`src/rtl/shift_seq.sv`:
```
// rtl/shift_seq.sv - one-bit-per-clock shift/rotate sequencer with carry.
// Optional registered zero flag output z_o when SHIFT_SEQ_ZFLAG_EN is defined.
module shift_seq #(
  parameter int WIDTH = 8,
  parameter int AMT_W = 3
) (
  input  logic             clk_i,
  input  logic             rst_n_i,
  input  logic             start_i,
  input  logic [1:0]       op_i,
  input  logic [AMT_W-1:0] amount_i,
  input  logic [WIDTH-1:0] a_i,
  input  logic             cin_i,
  output logic             busy_o,
  output logic             done_o,
  output logic [WIDTH-1:0] q_o,
`ifdef SHIFT_SEQ_ZFLAG_EN
  output logic             z_o,
`endif
  output logic             cout_o
);

  typedef enum logic [1:0] {
    ST_IDLE  = 2'd0,
    ST_SHIFT = 2'd1,
    ST_DONE  = 2'd2
  } state_t;

  localparam logic [1:0] OP_SHL = 2'b00;
  localparam logic [1:0] OP_ROL = 2'b01;
  localparam logic [1:0] OP_SHR = 2'b10;
  localparam logic [1:0] OP_ASR = 2'b11;

  state_t           state_q, state_d;
  logic [AMT_W-1:0] cnt_q, cnt_d;
  logic [WIDTH-1:0] q_q, q_d;
  logic             cout_q, cout_d;
  logic [1:0]       op_q, op_d;
  logic             accept;

  // Requests are taken in IDLE and in DONE, which gives back-to-back operation.
  assign accept = start_i && (state_q != ST_SHIFT);

  always_ff @(posedge clk_i or negedge rst_n_i) begin
    if (!rst_n_i) begin
      state_q <= ST_IDLE;
      cnt_q   <= '0;
      q_q     <= '0;
      cout_q  <= 1'b0;
      op_q    <= OP_SHL;
    end else begin
      state_q <= state_d;
      cnt_q   <= cnt_d;
      q_q     <= q_d;
      cout_q  <= cout_d;
      op_q    <= op_d;
    end
  end

  always_comb begin
    state_d = state_q;
    case (state_q)
      ST_IDLE, ST_DONE: begin
        if (accept) begin
          state_d = (amount_i != '0) ? ST_SHIFT : ST_DONE;
        end else begin
          state_d = ST_IDLE;
        end
      end
      ST_SHIFT: begin
        if (cnt_q == AMT_W'(1)) begin
          state_d = ST_DONE;
        end
      end
      default: state_d = ST_IDLE;
    endcase
  end

  always_comb begin
    cnt_d  = cnt_q;
    q_d    = q_q;
    cout_d = cout_q;
    op_d   = op_q;
    if (accept) begin
      cnt_d  = amount_i;
      q_d    = a_i;
      cout_d = cin_i;
      op_d   = op_i;
    end else if (state_q == ST_SHIFT) begin
      cnt_d = cnt_q - AMT_W'(1);
      case (op_q)
        OP_SHL: begin
          cout_d = q_q[WIDTH-1];
          q_d    = {q_q[WIDTH-2:0], 1'b0};
        end
        OP_ROL: begin
          cout_d = q_q[WIDTH-1];
          q_d    = {q_q[WIDTH-2:0], cout_q};
        end
        OP_SHR: begin
          cout_d = q_q[0];
          q_d    = {1'b0, q_q[WIDTH-1:1]};
        end
        default: begin
          cout_d = q_q[0];
          q_d    = {q_q[WIDTH-1], q_q[WIDTH-1:1]};
        end
      endcase
    end
  end

  always_comb begin
    busy_o = (state_q == ST_SHIFT);
    done_o = (state_q == ST_DONE);
    q_o    = q_q;
    cout_o = cout_q;
  end

`ifdef SHIFT_SEQ_ZFLAG_EN
  logic z_q;

  // Tracks q through every load and step so it is valid alongside q.
  always_ff @(posedge clk_i or negedge rst_n_i) begin
    if (!rst_n_i) begin
      z_q <= 1'b1;
    end else if (accept || (state_q == ST_SHIFT)) begin
      z_q <= (q_d == '0);
    end
  end

  assign z_o = z_q;
`endif

endmodule

```
`config.mk`:
```
export PLATFORM = asap7
export DESIGN_NAME = shift_seq
export DESIGN_NICKNAME = d
export VERILOG_FILES = /design/src/rtl/shift_seq.sv
export SDC_FILE = /design/constraint.sdc
export NUM_CORES = 1
export LEC_CHECK = 0
export BUFFER_PORTS_ARGS = -buffer_cell BUFx2_ASAP7_75t_R
export CAP_MARGIN = 20
export CORE_MARGIN = 1.2
export CORE_UTILIZATION = 45
export CORNER = BC
export DETAILED_ROUTE_END_ITERATION = 8
export PLACE_DENSITY = 0.77
export RECOVER_POWER = 25
export SLEW_MARGIN = 20
export SYNTH_ARGS = -nofsm -noshare
export SYNTH_HDL_FRONTEND = slang
export SYNTH_SLANG_ARGS = --single-unit
```
`constraint.sdc`:
```
# times in ps, capacitances in fF
create_clock -name clk_i -period 140 [get_ports clk_i]
set_input_delay 7 -clock clk_i [delete_from_list [all_inputs] [get_ports clk_i]]
set_output_delay 7 -clock clk_i [all_outputs]
set_load 2 [all_outputs]
```
# After elaboration in Yosys (flattened, before gate mapping)
# Cells that the tools add are included.
# totals
ff_bits	16
output_inout_bits	11
word_cells	35
# op_classes
mux	12
eq_ne	7
add_sub_neg	1
n_reduce_logical	9
# op_table
cell	count
one-hot mux 8 bit (3 select lines)	1
2-to-1 mux 8 bit	2
2-to-1 mux 2 bit	3
2-to-1 mux 3 bit	2
equality test 2 x 1 -> 1 bit, second input constant	2
equality test 2 bit, second input constant	2
logical NOT 2 bit	2
!= test 2 x 1 -> 1 bit, second input constant	2
one-hot mux 2 bit (2 select lines)	1
nonzero test 4 bit	1
OR reduction 2 bit	2
equality test 3 x 1 -> 1 bit, second input constant	1
2-to-1 mux 1 bit	3
nonzero test 3 bit	1
subtractor 3 x 1 -> 3 bit, second input constant	1
AND reduction 2 bit	1
nonzero test 2 bit	1
logical AND 1 bit	1

# Longest topological paths before layout
# Gate-level depths: netlist (run 1).
# depth
depth_word	5
mapped_depth	6
mapped_depth_nobuf	5

# Worst setup path after synthesis (run 1)
# Ideal clock, no wire load.
# synth_timing
kind	register -> register
start	reg state_q[0]
end	reg q_q[0], in the netlist q_o[0]
stages_incl_launch_ff	6
setup_ps	14.8
synth_period_minus_slack_ps	147.8
n_path_buf	1
arrival_time_ps	133.0
slack_ps	-7.8
path_cell_list	DFFASRHQNx1 INVx4 NAND2x2 BUFx3 OA211x2 NOR2x1
# synth_between
elab_chain_len	3
elab_cells_between_ends	5
# synth_lines
element	line	rtl
from (decl)	34	state_t state_q, state_d;
from (signal assigned)	52	state_q <= state_d;
!= test 2 x 1 -> 1 bit	42	assign accept = start_i && (state_q != ST_SHIFT);
logical AND 1 bit	42	
2-to-1 mux 8 bit / nonzero test 2 bit (equally long branches)	n/a	
to (signal assigned)	54	q_q <= q_d;
to (decl)	36	logic [WIDTH-1:0] q_q, q_d;
# Several ways; a longest one is shown, not always the timed one.
# A chain may end at the register's enable or synchronous reset.

# Final worst setup path (run 1)
# layout_timing
start	reg state_q[0]
end	reg cnt_q[1]
# layout_between
elab_chain_len	3
elab_cells_between_ends	5
# layout_lines
element	line	rtl
!= test 2 x 1 -> 1 bit	42	
logical AND 1 bit	42	
2-to-1 mux 3 bit / nonzero test 2 bit (equally long branches)	n/a	
to (signal assigned)	53	cnt_q <= cnt_d;
to (decl)	35	logic [AMT_W-1:0] cnt_q, cnt_d;
# Several ways; a longest one is shown, not always the timed one.

==> results of run 1 <==
## flip-flops by register name, indices dropped and copies added, names as in the netlist
name and flops:
cnt_q 3, state_q 2, op_q 2, q_o 8, cout_o 1
## cells by family after synthesis
family / Yosys count / synth area share
buffers and inverters: 23 / 0.105
flip-flops: 16 / 0.428
other: 1 / 0.00309
AND/OR/NAND/NOR: 30 / 0.192
AO/OA/AOI/OAI: 37 / 0.272
## cell type report
cell class | count | area [um2] | share of cell area
Timing Repair Buffer | 52 | 4.10 | 0.207
Tie cell | 16 | 0.700 | 0.0354
Timing Repair inverter | 1 | 0.0583 | 0.00295
Tap cell | 40 | 1.17 | 0.0590
Clock buffer | 3 | 0.219 | 0.0111
Sequential cell | 16 | 6.07 | 0.307
Multi-Input combinational cell | 67 | 6.56 | 0.332
Inverter | 18 | 0.904 | 0.0457
## per-layer routing
layer / track usage / wire [um]
M4: 0.0198 / 27
M3: 0.132 / 158
M2: 0.134 / 121
M5: 0.0273 / 14
M7: 0 / 0
M6: 0 / 0
## power breakdown
part | internal (mW) | switching [mW]
registers | 0.303 | 0.0762
clock network | 0.0293 | 0.0518
logic | 0.418 | 0.360
## what timing repair did
item,4_1_cts,5_1_grt
cloned,1,0
hold buffers,13,1
pin swaps,2,2
resized for setup,4,0
endpoints found under the hold margin,22,1
endpoints found under the setup margin,14,11
setup buffers,3,1
## stage by stage
step	setup WS, ps	power [mW]	hold WS [ps]	instances
after detailed placement	-4.39	1.10	13.3	191
after floorplan	-7.79	0.970	-9.90	122
after global routing	-6.57	1.29	0.690	213
final	-3.41	1.24	0.868	213
after CTS	-1.54	1.24	0.383	211
after global placement	-1.46	1.09	13.8	191
## placed cells by master, fill, tap and decap left out, drive strengths merged
master and count:
DFFASRHQN 16, NAND2 10, AO32 2, OAI22 1
AND3 1, OR3 3, AO21 21, OR2 1
AND2 8, INV 19, OA21 1, AO221 1
OA211 10, AOI22 1, BUF 55, AND4 2
TIEHI 16, NOR2 5
## path summary, 6_finish.rpt
check	startpoint	end	slack [ps]	cells after the start
hold / removal	amount_i[0]	cnt_q[0]$_DFFE_PN0P_	0.9	3
hold reg to reg	cnt_q[0]$_DFFE_PN0P_	cnt_q[0]$_DFFE_PN0P_	53	1
max in group asynchronous	rst_n_i	cnt_q[1]$_DFFE_PN0P_	114	4
min in group asynchronous	rst_n_i	q_o[2]$_DFFE_PN0P_	13	4
setup reg to reg	state_q[0]$_DFFE_PN0P_	cnt_q[1]$_DFFE_PN0P_	-3	5
setup / recovery	state_q[0]$_DFFE_PN0P_	cnt_q[1]$_DFFE_PN0P_	-3	5
## worst reg2reg max path, delay by kind of cell, from the launching register on
family / cells / stage delay, ps
AO/OA/AOI/OAI: 2 / 36
flip-flops: 1 / 52
AND/OR/NAND/NOR: 1 / 17
buffers and inverters: 2 / 28
==> flow_metrics.py, run 1 <==
metrics = {
    "critical_path": {
        "end_kind": "register",
        "path_max_fanout": 4,
        "path_delay_family": "flip-flops",
        "slowest_delay_ps": 52,
        "crit_chain": "INVx4, NAND2x2, BUFx3, AO21x1, AO221x1",
        "crit_arrival_ps": 164,
        "cpMaxStageDelayCell": "DFFASRHQNx1",
        "crit_buf_inv": 2,
        "startpoint_type": "register",
        "worstSetupPathType": "register to register",
        "required_ps": 161,
    },
    "drt": {
        "vias_per_cell": 5.72,
        "routed_wl_um": 321,
        "ant_nets": 0,
        "drtIter0Drc": 21,
        "via_count": 1219,
        "wl_per_cell_um": 1.51,
        "drc": 0,
        "dr.pass1.iters": 2,
    },
    "cells_and_area": {
        "area_delta_synth_final_pct": 39.7,
        "final_core_util": 0.658,
        "antenna_cells": 0,
        "final_cell_area_um2": 19.8,
        "nFillCells": 202,
        "drive_gt1_frac": 0.491,
        "fin_nets": 192,
    },
    "logic_synthesis": {
        "netlist.area_leader.share": 0.428,
        "async_reset_ff_frac": 1.00,
        "syn_avg_cell_area_um2": 0.132,
        "yosysTopAreaCell": "DFFASRHQNx1",
        "synthTopCellsByCount": "AO21x1, DFFASRHQNx1, INVx1",
        "synthCells": 107,
        "synth.area.top_cells": "DFFASRHQNx1, AO21x1, OA211x2",
        "synth_cell_types": 24,
        "ys_seq_elements": 16,
        "synth_top_flop_cell": "DFFASRHQNx1",
        "yosysWarnings": 1,
        "ys_seq_area_frac": 0.428,
        "syn_area_um2": 14.2,
    },
    "floorplanning": {
        "die_area_um2": 64.1,
        "fp.dieW_um": 8.01,
        "io_pins": 28,
        "core_area_um2": 30.0,
        "start_util": 0.471,
        "die_y_um": 8.01,
        "num_rows": 20,
    },
    "pwr": {
        "vdd_ir_drop_max_v": 0.0283,
        "powerDensity_mw_per_mm2": 62600,
        "p_leak_nw": 9.73,
    },
    "sta": {
        "clock-skew-final_ps": 1.92,
        "relSlewSlack": 0.831,
        "rsz0062_at_grt": "true",
        "slew_viol_final": 0,
        "hold_viol_final": 0,
        "setup_viol": 5,
        "tns_ps": -10.2,
        "fmax_ghz": 6.97,
        "period_minus_slack_ps": 143,
        "tightest_slew_ps": 54.2,
        "period_share": 1.02,
        "setup_slack_ps": -3.41,
    },
    "grt": {
        "grt_overflow_total": 0,
        "grt_pass1_wl_um": 548,
        "grt_usage": 0.0643,
        "grt_pass1_vias": 1252,
        "grt_max_degree": 17,
    },
    "flow_run": {
        "cap_violations": 0,
    },
    "clock_network": {
        "cts_buffers": 3,
        "cts_tree": "done",
        "clock_latency_ps": 32,
        "cts_num_sinks": 16,
        "cts-htree-levels": 1,
        "clk_pin_slew_ps": 19,
        "cts_buffer_depth": 2,
        "cts-root-buf": "BUFx2",
    },
    "hold_path": {
        "hp-class": "input pin to register",
    },
    "place": {
        "io_buffers": 27,
        "gp_congestion": 0.479,
        "post_dp_cell_area_um2": 18.0,
        "post-dp-hpwl_um": 239,
    },
    "status": {
        "status": "finished, violations left",
        "violations": "negative setup slack",
    },
}
Power figures use the tool's default switching activity.
==> run 2, diff against run 1 <==
--- a/config.mk
+++ b/config.mk
@@ -5,13 +5,14 @@
 export SDC_FILE = /design/constraint.sdc
 export NUM_CORES = 1
 export LEC_CHECK = 0
+export ABC_AREA = 1
 export BUFFER_PORTS_ARGS = -buffer_cell BUFx2_ASAP7_75t_R
 export CAP_MARGIN = 20
 export CORE_MARGIN = 1.2
 export CORE_UTILIZATION = 45
 export CORNER = BC
 export DETAILED_ROUTE_END_ITERATION = 8
-export PLACE_DENSITY = 0.77
+export PLACE_DENSITY = 0.76
 export RECOVER_POWER = 25
 export SLEW_MARGIN = 20
 export SYNTH_ARGS = -nofsm -noshare
==> flow_metrics.py, run 2 <==
metrics = {
    "logic_synthesis": {
        "synthTopCellsByCount": "NAND2x1, INVx1, DFFASRHQNx1",
        "yosysWarnings": 1,
        "synth.area.top_cells": "DFFASRHQNx1, NAND2x1, OAI21x1",
        "async_reset_ff_frac": 1.00,
        "synthCells": 130,
        "syn_avg_cell_area_um2": 0.128,
        "ys_seq_elements": 16,
        "netlist.area_leader.share": 0.365,
        "yosysTopAreaCell": "DFFASRHQNx1",
        "synth_most_common_cell": "NAND2x1",
        "ys_seq_area_frac": 0.365,
        "syn_area_um2": 16.6,
        "synth_cell_types": 20,
        "synth_top_flop_cell": "DFFASRHQNx1",
    },
    "floorplanning": {
        "start_util": 0.489,
        "die_area_um2": 71.8,
        "die_y_um": 8.47,
        "num_rows": 21,
        "io_pins": 28,
        "fp.dieW_um": 8.47,
        "core_area_um2": 34.0,
    },
    "cells_and_area": {
        "area_delta_synth_final_pct": 46.1,
        "nFillCells": 205,
        "drive_gt1_frac": 0.424,
        "final_common_cell": "BUFx2",
        "layout_common_cells": "BUFx2, NAND2x1, INVx1",
        "final_cell_area_um2": 24.3,
        "fin_nets": 229,
        "largest_reg_flops": 8,
        "final_core_util": 0.714,
        "antenna_cells": 0,
    },
    "grt": {
        "grt_max_degree": 17,
        "grt_pass1_wl_um": 645,
        "grt_pass1_vias": 1418,
        "busiest_layer": "M3",
        "grt_usage": 0.0713,
        "grt_overflow_total": 0,
        "grtUsagem2": 0.151,
        "grtUsagem4": 0.0183,
        "grt_use_m3": 0.155,
    },
    "status": {
        "violations": "negative setup slack",
        "status": "finished, violations left",
    },
    "critical_path": {
        "crit_chain": "NOR2x2, BUFx6f, BUFx6f",
        "cpMaxStageDelayCell": "DFFASRHQNx1",
        "crit_path_frequent_cell": "BUFx6f",
        "required_ps": 133,
        "crit_buf_inv": 2,
        "r2r_cells": 5,
        "path_delay_family": "flip-flops",
        "path_max_fanout": 5,
        "crit_arrival_ps": 140,
        "end_kind": "primary output",
        "worstReg2RegEnd": "cnt_q[0]$_DFFE_PN0P_",
        "worstSetupPathType": "register to primary output",
        "r2r_start": "state_q[1]$_DFFE_PN0P_",
        "startpoint_type": "register",
        "rrSetupSlack_ps": -5,
        "slowest_delay_ps": 57,
    },
    "place": {
        "post-dp-hpwl_um": 265,
        "gp_congestion": 0.491,
        "io_buffers": 27,
        "post_dp_cell_area_um2": 21.2,
        "pre_cts_ws_ps": -0.612,
    },
    "clock_network": {
        "cts_buffers": 3,
        "clk_pin_slew_ps": 22,
        "clock_latency_ps": 32,
        "cts_tree": "done",
        "cts-root-buf": "BUFx2",
        "cts_num_sinks": 16,
        "cts_buffer_depth": 2,
        "cts-htree-levels": 1,
    },
    "drt": {
        "ant_nets": 0,
        "vias_per_cell": 5.32,
        "via_count": 1341,
        "wl_per_cell_um": 1.44,
        "routed_wl_um": 362,
        "drc": 0,
        "drtIter0Drc": 22,
        "dr.pass1.iters": 2,
    },
    "sta": {
        "setup_viol": 11,
        "hold_viol_final": 0,
        "period_minus_slack_ps": 147,
        "setup_slack_ps": -6.92,
        "period_share": 1.05,
        "fmax_ghz": 6.81,
        "tns_ps": -33.6,
        "clock-skew-final_ps": 2.30,
        "rsz0062_at_grt": "true",
        "slew_viol_final": 0,
        "tightest_slew_ps": 54.0,
        "relSlewSlack": 0.831,
    },
    "pwr": {
        "powerDensity_mw_per_mm2": 59800,
        "p_leak_nw": 12.7,
        "p_total_mw": 1.45,
        "vdd_ir_drop_max_v": 0.0152,
    },
    "flow_run": {
        "cap_violations": 0,
    },
    "hold_path": {
        "min_to": "cout_o$_DFFE_PN0P_",
        "hp-start": "cin_i",
        "hp-class": "input pin to register",
        "hold_path_depth": 4,
    },
}
run 2: cell count changes after synthesis, sizes merged, moves of 7 or more:
cell   change
NAND2     +24
AOI21     +10
OA211     -10
OAI21     +12
NOR2       +8
AO21      -17
NAND3      +7
run 2: stage by stage:
stage                     hold slack, ps  cells
final                              0.482    252
after CTS                          0.305    252
after global routing               0.967    252
after detailed placement            13.8    221
after floorplan                    -9.90    145
after global placement              13.8    221
run 2: timing repair:
action	4_1_cts	5_1_grt
setup endpoints to repair	9	15
hold endpoints to repair	30	0
pin swaps	7	3
hold buffers	23	0
setup buffers	5	0
resized for setup	9	7
run 2: tightest hold or removal path, stage by stage:
cell     delay (ps)
BUFx2            10
BUFx2            13
NAND2x1           9
NAND3x1           7
run 2: where the power goes:
| part | switching (mW) | internal, mW | total [mW] |
|---|---|---|---|
| registers | 0.0949 | 0.298 | 0.393 |
| logic | 0.536 | 0.436 | 0.973 |
| clock network | 0.0563 | 0.0294 | 0.0857 |
| total | 0.687 | 0.764 | 1.45 |
run 2: routing by layer:
layer | share of wire | wire length [um]
M7 | 0 | 0
M6 | 0 | 0
M2 | 0.35 | 127
M5 | 0.041 | 15
M4 | 0.077 | 28
M3 | 0.52 | 190
run 2: worst max-delay path by stage:
stage	from	endpoint	cells after the start
after floorplan	state_q[0]$_DFFE_PN0P_	cnt_q[0]$_DFFE_PN0P_	5
after CTS	state_q[0]$_DFFE_PN0P_	done_o	4
after detailed placement	state_q[1]$_DFFE_PN0P_	q_o[6]$_DFFE_PN0P_	5
final	state_q[0]$_DFFE_PN0P_	busy_o	3
after global placement	state_q[0]$_DFFE_PN0P_	q_o[6]$_DFFE_PN0P_	5
after global routing	state_q[0]$_DFFE_PN0P_	busy_o	3
run 2: cells by family (layout without fill, tap and decap cells):
group,count (synthesis),in the layout,share of synthesized area
AND/OR/NAND/NOR,58,58,0.341
flip-flops,16,16,0.365
buffers and inverters,26,91,0.0975
other,1,16,0.00263
AO/OA/AOI/OAI,29,29,0.194
run 2: area by class of cell:
class | count | area, um2 | area share
Inverter | 20 | 0.933 | 0.0385
Tie cell | 16 | 0.700 | 0.0288
Tap cell | 42 | 1.22 | 0.0505
Multi-Input combinational cell | 87 | 9.40 | 0.388
Timing Repair Buffer | 68 | 5.72 | 0.236
Clock buffer | 3 | 0.219 | 0.00901
Sequential cell | 16 | 6.07 | 0.250
